$ cat src/rtl/rs_cmd_debounce_if.sv
// Command interface for rs_cmd_debounce: raw buttons in, latch commands out.
// Optional RS_CMD_CONFLICT_FLAG_EN adds the sticky conflict flag.
interface rs_cmd_debounce_if;
    logic btn_set;
    logic btn_reset;
    logic s;
    logic r;
    logic busy;
`ifdef RS_CMD_CONFLICT_FLAG_EN
    logic conflict;

    modport master (output btn_set, output btn_reset,
                    input s, input r, input busy, input conflict);
    modport slave  (input btn_set, input btn_reset,
                    output s, output r, output busy, output conflict);
`else
    modport master (output btn_set, output btn_reset,
                    input s, input r, input busy);
    modport slave  (input btn_set, input btn_reset,
                    output s, output r, output busy);
`endif
endinterface

$ cat src/rtl/rs_cmd_debounce.sv
// Command stage in front of the cross-coupled RS latch: synchronises and
// debounces the set/reset buttons and turns each press into a fixed-width
// active-low pulse on s or r, never both at once.
// Optional feature macro: RS_CMD_CONFLICT_FLAG_EN (sticky conflict output).
//
// state   | meaning
// --------+--------------------------------------------------
// IDLE    | no command in flight, s=r=1
// PULSE_S | s held low for PULSE_CYCLES
// PULSE_R | r held low for PULSE_CYCLES
// GAP     | s=r=1 for GAP_CYCLES before the next command
module rs_cmd_debounce #(
    parameter int DEBOUNCE_CYCLES = 4,
    parameter int PULSE_CYCLES    = 2,
    parameter int GAP_CYCLES      = 1
) (
    input  logic               clk,
    input  logic               rst_n,
    rs_cmd_debounce_if.slave   cmd
);
    localparam int DB_W   = (DEBOUNCE_CYCLES > 2) ? $clog2(DEBOUNCE_CYCLES) : 1;
    localparam int PG_MAX = (PULSE_CYCLES > GAP_CYCLES) ? PULSE_CYCLES : GAP_CYCLES;
    localparam int PG_W   = $clog2(PG_MAX + 1);
    localparam logic [DB_W-1:0] DB_LAST    = DB_W'(DEBOUNCE_CYCLES - 1);
    localparam logic [PG_W-1:0] PULSE_LOAD = PG_W'(PULSE_CYCLES - 1);
    localparam logic [PG_W-1:0] GAP_LOAD   = PG_W'(GAP_CYCLES - 1);

    typedef enum logic [1:0] {IDLE, PULSE_S, PULSE_R, GAP} state_t;

    // bit 0 = set channel, bit 1 = reset channel
    logic [1:0]      raw, sync1, sync2, deb, deb_q, press;
    logic [DB_W-1:0] db_cnt [2];
    logic            pend_s, pend_r, req_s, req_r, start_s, start_r;
    logic [PG_W-1:0] pg_cnt;
    logic            s_q, r_q;
    state_t          state, state_nxt;

    assign raw   = {cmd.btn_reset, cmd.btn_set};
    assign press = deb & ~deb_q;

    // Two-flop synchroniser plus per-channel debounce counter.
    always_ff @(posedge clk or negedge rst_n) begin
        if (!rst_n) begin
            sync1 <= '0;
            sync2 <= '0;
            deb   <= '0;
            deb_q <= '0;
            for (int i = 0; i < 2; i++) db_cnt[i] <= '0;
        end else begin
            sync1 <= raw;
            sync2 <= sync1;
            deb_q <= deb;
            for (int i = 0; i < 2; i++) begin
                if (sync2[i] == deb[i]) begin
                    db_cnt[i] <= '0;
                end else if (db_cnt[i] == DB_LAST) begin
                    deb[i]    <= sync2[i];
                    db_cnt[i] <= '0;
                end else begin
                    db_cnt[i] <= db_cnt[i] + DB_W'(1);
                end
            end
        end
    end

    // Next-state logic; reset requests win over set requests.
    always_comb begin
        state_nxt = state;
        req_r     = pend_r | press[1];
        req_s     = pend_s | press[0];
        case (state)
            IDLE: begin
                if (req_r)      state_nxt = PULSE_R;
                else if (req_s) state_nxt = PULSE_S;
            end
            PULSE_S, PULSE_R: begin
                if (pg_cnt == '0) state_nxt = GAP;
            end
            GAP: begin
                // Leaving GAP makes the same decision IDLE would, so a queued
                // command follows the gap without an extra idle cycle.
                if (pg_cnt == '0) begin
                    if (req_r)      state_nxt = PULSE_R;
                    else if (req_s) state_nxt = PULSE_S;
                    else            state_nxt = IDLE;
                end
            end
            default: state_nxt = IDLE;
        endcase
        start_s = (state_nxt == PULSE_S) && (state != PULSE_S);
        start_r = (state_nxt == PULSE_R) && (state != PULSE_R);
    end

    // State, pulse/gap down-counter, pending flags and registered outputs.
    always_ff @(posedge clk or negedge rst_n) begin
        if (!rst_n) begin
            state  <= IDLE;
            pg_cnt <= '0;
            pend_s <= 1'b0;
            pend_r <= 1'b0;
            s_q    <= 1'b1;
            r_q    <= 1'b1;
        end else begin
            state <= state_nxt;
            if (state_nxt != state) begin
                case (state_nxt)
                    PULSE_S, PULSE_R: pg_cnt <= PULSE_LOAD;
                    GAP:              pg_cnt <= GAP_LOAD;
                    default:          pg_cnt <= '0;
                endcase
            end else if (pg_cnt != '0) begin
                pg_cnt <= pg_cnt - PG_W'(1);
            end
            if (start_s)       pend_s <= 1'b0;
            else if (press[0]) pend_s <= 1'b1;
            if (start_r)       pend_r <= 1'b0;
            else if (press[1]) pend_r <= 1'b1;
            s_q <= (state_nxt != PULSE_S);
            r_q <= (state_nxt != PULSE_R);
        end
    end

    assign cmd.s    = s_q;
    assign cmd.r    = r_q;
    assign cmd.busy = (state != IDLE);

`ifdef RS_CMD_CONFLICT_FLAG_EN
    logic conflict_q;

    // Sticky flag: both debounced buttons seen high at the same time.
    always_ff @(posedge clk or negedge rst_n) begin
        if (!rst_n) conflict_q <= 1'b0;
        else        conflict_q <= conflict_q | (&deb);
    end

    assign cmd.conflict = conflict_q;
`endif
endmodule

$ cat src/flat_wrapper.sv
// flat-port wrapper written by rule: the top's interface ports become plain ports
module rs_cmd_debounce_flat 
#(
    parameter int DEBOUNCE_CYCLES = 4,
    parameter int PULSE_CYCLES    = 2,
    parameter int GAP_CYCLES      = 1
)
  (clk, rst_n, cmd_btn_set, cmd_btn_reset, cmd_s, cmd_r, cmd_busy);
  rs_cmd_debounce_if cmd_i ();
  input  logic clk;
  input  logic rst_n;
  input wire logic [$bits(cmd_i.btn_set)-1:0] cmd_btn_set;
  input wire logic [$bits(cmd_i.btn_reset)-1:0] cmd_btn_reset;
  output wire logic [$bits(cmd_i.s)-1:0] cmd_s;
  output wire logic [$bits(cmd_i.r)-1:0] cmd_r;
  output wire logic [$bits(cmd_i.busy)-1:0] cmd_busy;
  assign cmd_i.btn_set = cmd_btn_set;
  assign cmd_i.btn_reset = cmd_btn_reset;
  assign cmd_s = cmd_i.s;
  assign cmd_r = cmd_i.r;
  assign cmd_busy = cmd_i.busy;
  rs_cmd_debounce #(.DEBOUNCE_CYCLES(DEBOUNCE_CYCLES), .PULSE_CYCLES(PULSE_CYCLES), .GAP_CYCLES(GAP_CYCLES)) u_core (.clk(clk), .rst_n(rst_n), .cmd(cmd_i));
endmodule
$ cat config.mk
export PLATFORM = ihp-sg13g2
export DESIGN_NAME = rs_cmd_debounce_flat
export DESIGN_NICKNAME = d
export VERILOG_FILES = /design/src/rtl/rs_cmd_debounce_if.sv /design/src/rtl/rs_cmd_debounce.sv /design/src/flat_wrapper.sv
export SDC_FILE = /design/constraint.sdc
export NUM_CORES = 1
export LEC_CHECK = 0
export BUFFER_PORTS_ARGS = -buffer_cell sg13g2_buf_2
export CORE_AREA = 20 20 83 86
export DETAILED_ROUTE_END_ITERATION = 10
export DIE_AREA = 0 0 103 106
export HOLD_SLACK_MARGIN = 0.06
export PLACE_DENSITY = 0.61
export SLEW_MARGIN = 20
export SYNTH_ARGS = -nofsm -noshare
export SYNTH_HDL_FRONTEND = slang
export SYNTH_SLANG_ARGS = --single-unit
$ cat constraint.sdc
create_clock -name clk -period 0.95 [get_ports clk]
set_clock_uncertainty 0.15 [all_clocks]
set_input_delay 0.095 -clock clk [delete_from_list [all_inputs] [get_ports clk]]
set_output_delay 0.095 -clock clk [all_outputs]
set_load 0.02 [all_outputs]
==> summary.md, run 1 <==
| Metric | Value |
|---|---|
| Outcome | `finished, final reports clean` |
| Total number of vias | `466` |
| N_taps | `0` |
| Ports | `7` |
| Compound-Gate Fraction of Synth Area | `0.0660` |
| Pleak | `138 nW` |
| Max-fanout violation count | `0` |
| Max Clk Rate | `1.07 GHz` |
| Total congestion overflow | `0` |
| Total Routing Usage GR | `0.0259` |
| Area contributors post-synth | `dfrbpq_1 71%, xnor2_1 4.2%, nor2_1 3.2%` |
| Simple-Gate Fraction of Synth Area | `0.132` |
| Hold Crit Depth | `0` |
| Synthesis-to-finish area growth | `23.6%` |
| Chip Height | `106 µm` |
| Clock slew at reported path FFs | `about 0.050 ns` |
| Crit path time final | `0.933 ns` |
| Comb power frac | `0.258` |
| Die ar. | `0.0109 mm²` |
| Setup CP Type | `reg -> out` |
| DRT antenna net count | `0` |
| Crit end category | `output port` |
| Synth Warn # | `1` |
| Crit path DAT | `0.69 ns` |
| Initial DRC Count | `35` |
| Core area | `0.00377 mm²` |
| CP Launch Type | `register` |
| Sequential share of the synthesized area | `0.713` |
| First-pass GRT wire length | `2880 µm` |
| Total power | `around 0.0026 W` |
| Worst Hold Class | `reg -> reg` |
| Pwr dens | `1510 mW/mm²` |
| Library cell with the highest instance count after synthesis | `dfrbpq_1` |
| XOR/XNOR share of the synthesized area | `0.0423` |
| Top-area cell type share of the netlist area | `0.713` |
| Num CTS Buffers | `5` |
| Wire length per cell | `about 20 µm` |
| Largest stage delay, worst path | `about 0.20 ns` |
| H-Tree Depth | `2` |
| Initial antenna violation count | `0` |
| Wire length after detailed routing | `1720 µm` |
| Hold path start | `u_core.deb[0]$_DFFE_PN0P_` |
| Slowest-stage cell, CP | `dfrbpq_2` |
| Final Cell Area | `roughly 0.0017 mm²` |
| Final hold vios | `0` |
| Seq pwr share | `0.638` |
| Later-pin clock latency in the skew report | `around 0.19 ns` |
| Relative slew slack | `0.926` |
| CTS tree | `done` |
| Sw Share | `0.222` |
| Final nets | `93` |
| Hold endpoint | `u_core.deb_q[0]$_DFF_PN0_` |
| RR Endpoint | `u_core.state[0]$_DFF_PN0_` |
| Vias in the first global route | `477` |
| R2r worst-path depth | `4` |
| Dominant synthesized flop cell | `dfrbpq_1` |
| Initial Utilization | `0.364` |
| #FFs+latches synth | `20` |
| Post-Syn Area | `0.00137 mm²` |
| Synthesized netlist cell count | `slightly above 60` |
| Syn Area/Cell | `22.5 µm²` |
| Site Rows | `16` |
| Internal | `0.00199 W` |
| Main combinational cell family by area after synthesis | `simple AND/OR/NAND/NOR gates` |
| Worst path required time | `roughly 0.7 ns` |
| First-pass DRT Iterations | `4` |
| Via density per instance | `5.36` |
| Largest net degree at the start of global routing | `9` |
| Clock Path Buffers | `2` |
| Tcrit/Tclk final | `0.982` |
| Antenna cells | `0` |
| CP top delay family | `flip-flops` |
| Reg-to-reg startpoint | `u_core.pg_cnt[0]$_DFFE_PN0P_` |
| Share of cells above drive strength 1 | `0.264` |
| Maxcap violations | `0` |
| Clk sinks | `20` |
| Dpl hpwl | `between 1000 and 1500 µm` |
| Post-synth top area cell | `dfrbpq_1` |
| Crit path buf inv count | `2` |
| Clk root buf | `buf_2` |
| Crit Path Max Fanout | `4` |
| Switching pwr | `around 0.00057 W` |
| Worst-Margin Slew | `0.185 ns` |
| Synth Net Count | `65` |
| RSZ-0062 raised after global routing | `yes` |
| Worst vdd ir | `8240 µV` |
| Post-DP Area | `0.00149 mm²` |
| PortBufs | `6` |
| Clk pwr share | `0.104` |
| Residual DRC | `0` |
| Crit-path cells | `or2_1 > buf_8 > buf_16` |
| Width of the die | `103 µm` |
| Flop-to-flop setup slack | `0.02 ns` |
| Placer congestion estimate | `0.458` |
| Final TNS setup | `0 ns` |
| Mux cell area share after synthesis | `0.0264` |
| Final setup vio count | `0` |
| List of most frequent post-synthesis cells | `20 x dfrbpq_1, 6 x nor2_1, 5 x inv_1` |
| Synth unique cells | `17` |
| Max Transition Viols Final | `0` |
==> area by class of cell <==
cell class / instances / area, µm²
repair buffers: 21 / 267
clock buffers: 5 / 45.4
fillers: 234 / 2080
multi-input cells: 36 / 376
flip-flops and latches: 20 / 983
inverters: 5 / 27.2
==> power groups by stage <==
stage          Combinational, W  Sequential (W)  Clock (W)
3_3_place_gp           0.000542         0.00165          0
5_1_grt                0.000739         0.00165   0.000307
3_5_place_dp           0.000547         0.00165          0
4_1_cts                0.000597         0.00164   0.000275
2_1_floorplan          0.000395         0.00163          0
6_report               0.000661         0.00164   0.000266
==> layout by cell type, fill, tap and decap left out, drive strengths merged <==
cell         synthesis  routed
buf                  0      21
dfrbpq              20      20
nor2                 6       6
nand2                6       6
inv                  5       5
dlygate4sd3          0       5
xnor2                4       4
a21oi                4       4
o21ai                3       3
nand2b               3       3
or2                  3       3
a22oi                2       2
mux2                 2       2
nand3b               1       1
nor2b                1       1
and2                 1       1
==> through the flow <==
step                worst slack, ns   util  hold slack (ns)  std cells
global placement             0.0504  0.395           0.0358         75
global route                -0.0427  0.450            0.118         87
detailed placement           0.0178  0.395           0.0342         75
floorplan                    0.0115      -          -0.0228         61
CTS                         0.00397  0.436            0.104         86
finish                       0.0175  0.450           0.0984         87
==> sequential cells by signal, summed over array words and instances, names as in the netlist <==
signal,flops
u_core.cmd.r,1
u_core.cmd.s,1
u_core.db_cnt,4
u_core.deb,2
u_core.deb_q,2
u_core.pend_r,1
u_core.pend_s,1
u_core.pg_cnt,2
u_core.state,2
u_core.sync1,2
u_core.sync2,2
==> per-layer routing <==
layer,wire length (µm),vias up,global-route usage
Metal4,9,0,0
Metal5,0,-,0
Metal3,700,5,0.0392
Metal2,1010,196,0.0690
Metal1,-,265,-
==> timing repair <==
| item | in CTS | in global routing |
|---|---|---|
| pin swaps | 0 | 3 |
| hold endpoints to repair | 9 | 0 |
| endpoints found under the setup margin | 1 | 7 |
| setup buffers | 1 | 1 |
| resized for setup | 4 | 5 |
| hold buffers | 5 | 0 |
==> logic make-up (layout without fill, tap and decap cells) <==
| group | after synthesis | after routing |
|---|---|---|
| compound gates | 9 | 9 |
| buf+inv | 5 | 31 |
| xor+xnor | 4 | 4 |
| mux | 2 | 2 |
| simple gates | 21 | 21 |
| flops | 20 | 20 |
==> worst max-delay path by stage <==
stage                                       startpoint                   endpoint  slack, ns  cells past startpoint
after floorplan           u_core.pg_cnt[0]$_DFFE_PN0P_     u_core.cmd.s$_DFF_PN1_       0.01                      4
after global placement    u_core.pg_cnt[1]$_DFFE_PN0P_  u_core.state[0]$_DFF_PN0_       0.05                      4
after detailed placement  u_core.pg_cnt[1]$_DFFE_PN0P_  u_core.pend_s$_DFFE_PN0P_       0.02                      4
after CTS                 u_core.pg_cnt[1]$_DFFE_PN0P_  u_core.pend_s$_DFFE_PN0P_      0.004                      4
after global routing         u_core.state[0]$_DFF_PN0_                   cmd_busy      -0.04                      3
final                        u_core.state[1]$_DFF_PN0_                   cmd_busy       0.02                      3
Power figures use the tool's default switching activity.
==> run 2, diff against run 1 <==
- PLACE_DENSITY: 0.61 -> not set
==> run 2 against run 1 <==
  * The flow now finishes with violations (negative setup slack)
  * First-iteration DRC count shrank 34%
  * Die area stayed put
  * Critical path depth increased by 2
  * Global-route usage fell by 0.13 points
  * Power down 1.6%
  * Critical path type is now reg -> reg
  * Critical endpoint is now u_core.cmd.r$_DFF_PN1_
  * Largest cell class unchanged
  * Largest power group unchanged
==> summary.md, run 2 (synthesis results as in run 1) <==
| Metric | Value |
|---|---|
| Outcome | `complete, but fails checks` |
| Failing checks | `negative setup slack` |
| Commonest non-fill, non-tap cell in the layout | `dfrbpq_1` |
| Max Transition Viols Final | `0` |
| Final Util | `0.438` |
| Crit path DAT | `0.89 ns` |
| Share of cells above drive strength 1 | `0.250` |
| Routed Metal2 length | `between 900 and 1000 µm` |
| Ports | `7` |
| Final hold vios | `0` |
| Pwr dens | `1530 mW/mm²` |
| First-pass GRT wire length | `roughly 2600 µm` |
| Largest net degree at the start of global routing | `9` |
| Final Cell Area | `0.00165 mm²` |
| Clock Path Buffers | `2` |
| R2r worst-path depth | `5` |
| Crit end category | `register` |
| Worst setup path startpoint | `u_core.pg_cnt[1]$_DFFE_PN0P_` |
| Site Rows | `16` |
| Worst-Margin Slew | `around 0.16 ns` |
| Number of flip-flops in the largest register | `4` |
| Total congestion overflow | `0` |
| Commonest cells after routing, fill and taps aside | `17 x dfrbpq_1, 14 x buf_2, 8 x buf_1, 6 x nor2_1` |
| Placed instance count | `between 70 and 80` |
| Post-DP Area | `around 0.0015 mm²` |
| Final nets | `94` |
| Later-pin clock latency in the skew report | `between 0.15 and 0.2 ns` |
| Hold endpoint | `u_core.deb_q[1]$_DFF_PN0_` |
| Residual DRC | `0` |
| Pleak | `142 nW` |
| Hold path start | `u_core.deb[1]$_DFFE_PN0P_` |
| RR Endpoint | `u_core.cmd.r$_DFF_PN1_` |
| Initial Utilization | `0.364` |
| Dpl hpwl | `1110 µm` |
| Total number of vias | `roughly 470` |
| Hold Crit Depth | `0` |
| Clock slew at reported path FFs | `around 0.06 ns` |
| Tcrit/Tclk final | `1.02` |
| First-pass DRT Iterations | `3` |
| Clk sinks | `20` |
| Maxcap violations | `0` |
| Placer congestion estimate | `0.469` |
| Reg-to-reg startpoint | `u_core.pg_cnt[1]$_DFFE_PN0P_` |
| Setup CP Type | `reg -> reg` |
| CTS tree | `done` |
| Num CTS Buffers | `5` |
| Post-route insts no fill | `88` |
| Antenna cells | `0` |
| Worst vdd ir | `5820 µV` |
| Synthesis-to-finish area growth | `20.2%` |
| Final setup vio count | `4` |
| DRT antenna net count | `0` |
| Sequential cell area | `985 µm²` |
| CP Launch Type | `register` |
| Crit path time final | `0.973 ns` |
| PortBufs | `6` |
| RSZ-0062 raised after global routing | `yes` |
| Via density per instance | `5.38` |
| Flop-to-flop setup slack | `-0.02 ns` |
| Filler cells | `around 220` |
| Area occupied by multi-input gates | `372 µm²` |
| Top layer in use | `Metal4` |
| Initial antenna violation count | `0` |
| Worst path required time | `between 0.8 and 0.9 ns` |
| Max-fanout violation count | `0` |
| Total Routing Usage GR | `0.0246` |
| Metal3 routed WL | `635 µm` |
| H-Tree Depth | `2` |
| Width of the die | `103 µm` |
| Wire length after detailed routing | `1640 µm` |
| Chip Height | `106 µm` |
| Core area | `0.00377 mm²` |
| Clk root buf | `buf_2` |
| Largest Register | `u_core.db_cnt` |
| Initial DRC Count | `23` |
| Wire length per cell | `18.6 µm` |
| Metal4 Wirelength | `16 µm` |
| Total power | `0.00252 W` |
| Vias in the first global route | `481` |
| Crit Path Max Fanout | `4` |
| Setup WS post-layout | `-0.0232 ns` |
| Relative slew slack | `0.936` |
| Max Clk Rate | `1.03 GHz` |
| Worst Hold Class | `reg -> reg` |
| Die ar. | `0.0109 mm²` |
| N_taps | `0` |
## run 2: per-stage QoR
stage	TNS [ns]	worst slack, ns	hold WS, ns
after global routing	-0.269	-0.0636	0.121
after detailed placement	-0.126	-0.0411	0.0356
after global placement	-0.0245	-0.0142	0.0348
after floorplan	0	0.0115	-0.0228
final	-0.0638	-0.0232	0.111
after CTS	0	0.00301	0.105
## run 2: final cells by class
type / instances / area share
sequential: 20 / 0.597
inverter: 5 / 0.0165
multi-input combinational: 36 / 0.225
timing repair buffer: 22 / 0.134
clock buffer: 5 / 0.0275
## run 2: critical path: stages (launching register included)
cell and delay, ns:
dfrbpq_2 0.20, or2_2 0.13, o21ai_1 0.12, buf_2 0.12, inv_1 0.04, o21ai_1 0.08
## run 2: how the worst max path moves through the flow
stage	endpoint	slack, ns	cells after the start
floorplan	u_core.cmd.s$_DFF_PN1_	0.01	4
global placement	u_core.cmd.s$_DFF_PN1_	-0.01	4
detailed placement	u_core.cmd.s$_DFF_PN1_	-0.04	4
CTS	u_core.cmd.s$_DFF_PN1_	0.003	5
global route	u_core.cmd.r$_DFF_PN1_	-0.06	5
finish	u_core.cmd.r$_DFF_PN1_	-0.02	5
## run 2: routing by layer
metal | track usage | vias up
Metal1 | - | 267
Metal2 | 0.0694 | 198
Metal3 | 0.0342 | 8
Metal4 | 0 | 0
Metal5 | 0 | -
## run 2: timing repair
item	in CTS	in global routing
setup buffers	4	3
setup endpoints to repair	4	8
endpoints found under the hold margin	8	0
pin swaps	1	3
hold buffers	5	0
gates cloned	0	0
resized for setup	0	4
## run 2: power breakdown
part,switching [W],internal [W]
clock network,0.000164,0.000104
registers,0.000104,0.00154
logic,0.000296,0.000317
==> run 3, diff against run 2 <==
==> constraint.sdc (replaced) <==
create_clock -name clk -period 0.95 [get_ports clk]
set_clock_uncertainty 0.15 [all_clocks]
set_input_delay 0.1425 -clock clk [delete_from_list [all_inputs] [get_ports clk]]
set_output_delay 0.1425 -clock clk [all_outputs]
set_load 0.02 [all_outputs]
==> run 3 against run 2 <==
  * The flow still finishes with violations (negative setup slack)
  * Critical path depth unchanged
  * Core utilization down 0.19 points
  * Flip-flop and latch count unchanged
  * Register-to-register slack about the same
  * Critical endpoint is now u_core.cmd.s$_DFF_PN1_
  * Power down 0.51%
  * Clock power about the same
==> summary.md, run 3 (synthesis results as in run 1) <==
| Metric | Value |
|---|---|
| Setup WS post-layout | `-0.0335 ns` |
| Final hold slack | `0.109 ns` |
| Wire length after detailed routing | `1610 µm` |
| Placer congestion estimate | `0.469` |
| Crit path DAT | `0.90 ns` |
| Setup CP Type | `reg -> reg` |
| Width of the die | `103 µm` |
| Core area | `0.00377 mm²` |
| Largest net degree at the start of global routing | `9` |
| Relative slew slack | `0.936` |
| Crit path time final | `approximately 1 ns` |
| Slowest-stage cell, CP | `dfrbpq_2` |
| CTS tree | `done` |
| Crit end category | `register` |
| Largest stage delay, worst path | `0.20 ns` |
| Crit Path Max Fanout | `4` |
| Initial DRC Count | `29` |
| Later-pin clock latency in the skew report | `around 0.19 ns` |
| Total congestion overflow | `0` |
| Max Clk Rate | `about 1.0 GHz` |
| Reg-to-reg startpoint | `u_core.pg_cnt[1]$_DFFE_PN0P_` |
| RSZ-0062 raised after global routing | `yes` |
| Number of flip-flops in the largest register | `4` |
| Clk sinks | `20` |
| Via density per instance | `roughly 5.4` |
| Residual DRC | `0` |
| Flop-to-flop setup slack | `-0.03 ns` |
| Worst-Margin Slew | `0.162 ns` |
| Site Rows | `16` |
| Final hold vios | `0` |
| Max Transition Viols Final | `0` |
| First-pass GRT wire length | `2590 µm` |
| Share of cells above drive strength 1 | `0.253` |
| Worst path required time | `approximately 0.87 ns` |
| Largest Register | `u_core.db_cnt` |
| Total power | `0.00251 W` |
| RR Endpoint | `u_core.cmd.s$_DFF_PN1_` |
| First-pass DRT Iterations | `3` |
| Final TNS setup | `-0.0982 ns` |
| Initial Utilization | `0.364` |
| Total Routing Usage GR | `0.0240` |
| Hold Crit Depth | `0` |
| Most frequent CP cell | `o21ai_1` |
| Initial antenna violation count | `0` |
| Pwr dens | `1530 mW/mm²` |
| Metal4 Wirelength | `around 14 µm` |
| Die ar. | `0.0109 mm²` |
| Synthesis-to-finish area growth | `19.7%` |
| Metal3 routed WL | `632 µm` |
| Outcome | `complete, but fails checks` |
| Wire length per cell | `18.5 µm` |
| Tcrit/Tclk final | `1.04` |
| Crit-path cells | `or2_2 > o21ai_1 > buf_2 > nand2_2 > o21ai_1` |
| Clock slew at reported path FFs | `0.05 ns` |
| Crit path buf inv count | `1` |
| DRT antenna net count | `0` |
| Total number of vias | `467` |
| Pleak | `142 nW` |
| Chip Height | `106 µm` |
| Hold endpoint | `u_core.deb_q[1]$_DFF_PN0_` |
| Clk root buf | `buf_2` |
| Clock Path Buffers | `2` |
| Vias in the first global route | `480` |
| Routed Metal2 length | `964 µm` |
| Maxcap violations | `0` |
| Num CTS Buffers | `5` |
| Final nets | `93` |
| Failing checks | `negative setup slack` |
| Commonest cells after routing, fill and taps aside | `17 x dfrbpq_1, 14 x buf_2, 7 x buf_1, 6 x nor2_1` |
| CP Launch Type | `register` |
| H-Tree Depth | `2` |
| Dpl hpwl | `1110 µm` |
| Antenna cells | `0` |
| Worst vdd ir | `6590 µV` |
| PortBufs | `6` |
| CP top delay family | `flip-flops` |
| R2r worst-path depth | `5` |
| Commonest non-fill, non-tap cell in the layout | `dfrbpq_1` |
| Hold path start | `u_core.deb[1]$_DFFE_PN0P_` |
| Ports | `7` |
| Final setup vio count | `4` |
| Worst Hold Class | `reg -> reg` |
| N_taps | `0` |
| Max-fanout violation count | `0` |
-- run 3: how the worst max path moves through the flow --
stage                                 startpoint                      to  slack [ns]  depth (start not counted)
floorplan           u_core.pg_cnt[0]$_DFFE_PN0P_  u_core.cmd.s$_DFF_PN1_        0.01                          4
global placement    u_core.pg_cnt[1]$_DFFE_PN0P_  u_core.cmd.s$_DFF_PN1_       -0.01                          4
detailed placement  u_core.pg_cnt[1]$_DFFE_PN0P_  u_core.cmd.s$_DFF_PN1_       -0.04                          4
CTS                    u_core.state[1]$_DFF_PN0_                cmd_busy      0.0002                          2
global route        u_core.pg_cnt[1]$_DFFE_PN0P_  u_core.cmd.s$_DFF_PN1_       -0.07                          5
finish              u_core.pg_cnt[1]$_DFFE_PN0P_  u_core.cmd.s$_DFF_PN1_       -0.03                          5
-- run 3: repair_timing --
action	in CTS	in global routing
setup buffers	3	3
endpoints found under the setup margin	5	6
hold endpoints to repair	8	0
gates resized for setup	1	3
hold buffers	5	0
pin swaps	3	2
-- run 3: metrics by stage --
step | cell area (µm²) | setup WS [ns] | instances | util
4_1_cts | 1610 | 0.000205 | 84 | 0.427
2_1_floorplan | 1370 | 0.0115 | 61 | -
3_3_place_gp | 1460 | -0.0142 | 71 | 0.387
6_report | 1640 | -0.0335 | 87 | 0.436
3_5_place_dp | 1460 | -0.0411 | 71 | 0.387
5_1_grt | 1640 | -0.0741 | 87 | 0.436
-- run 3: power by group --
group / internal (W) / switching, W
clock: 0.000104 / 0.000162
combinational: 0.000308 / 0.000296
sequential: 0.00154 / 0.000103
-- run 3: layout make-up --
class | count | area [µm²]
clock buffers | 5 | 45.4
fillers | 224 | 2130
inverters | 5 | 27.2
multi-input cells | 36 | 372
flip-flops and latches | 20 | 985
repair buffers | 21 | 214
-- run 3: routing by layer --
layer / GRT usage / share of wire
Metal2: 0.0667 / 0.60
Metal3: 0.0342 / 0.39
Metal4: 0 / 0.0087
Metal5: 0 / 0
-- run 3: worst register-to-register path, stage by stage, from the launching register on --
cell	delay [ns]
dfrbpq_2	0.20
or2_2	0.14
o21ai_1	0.12
buf_2	0.13
nand2_2	0.06
o21ai_1	0.08
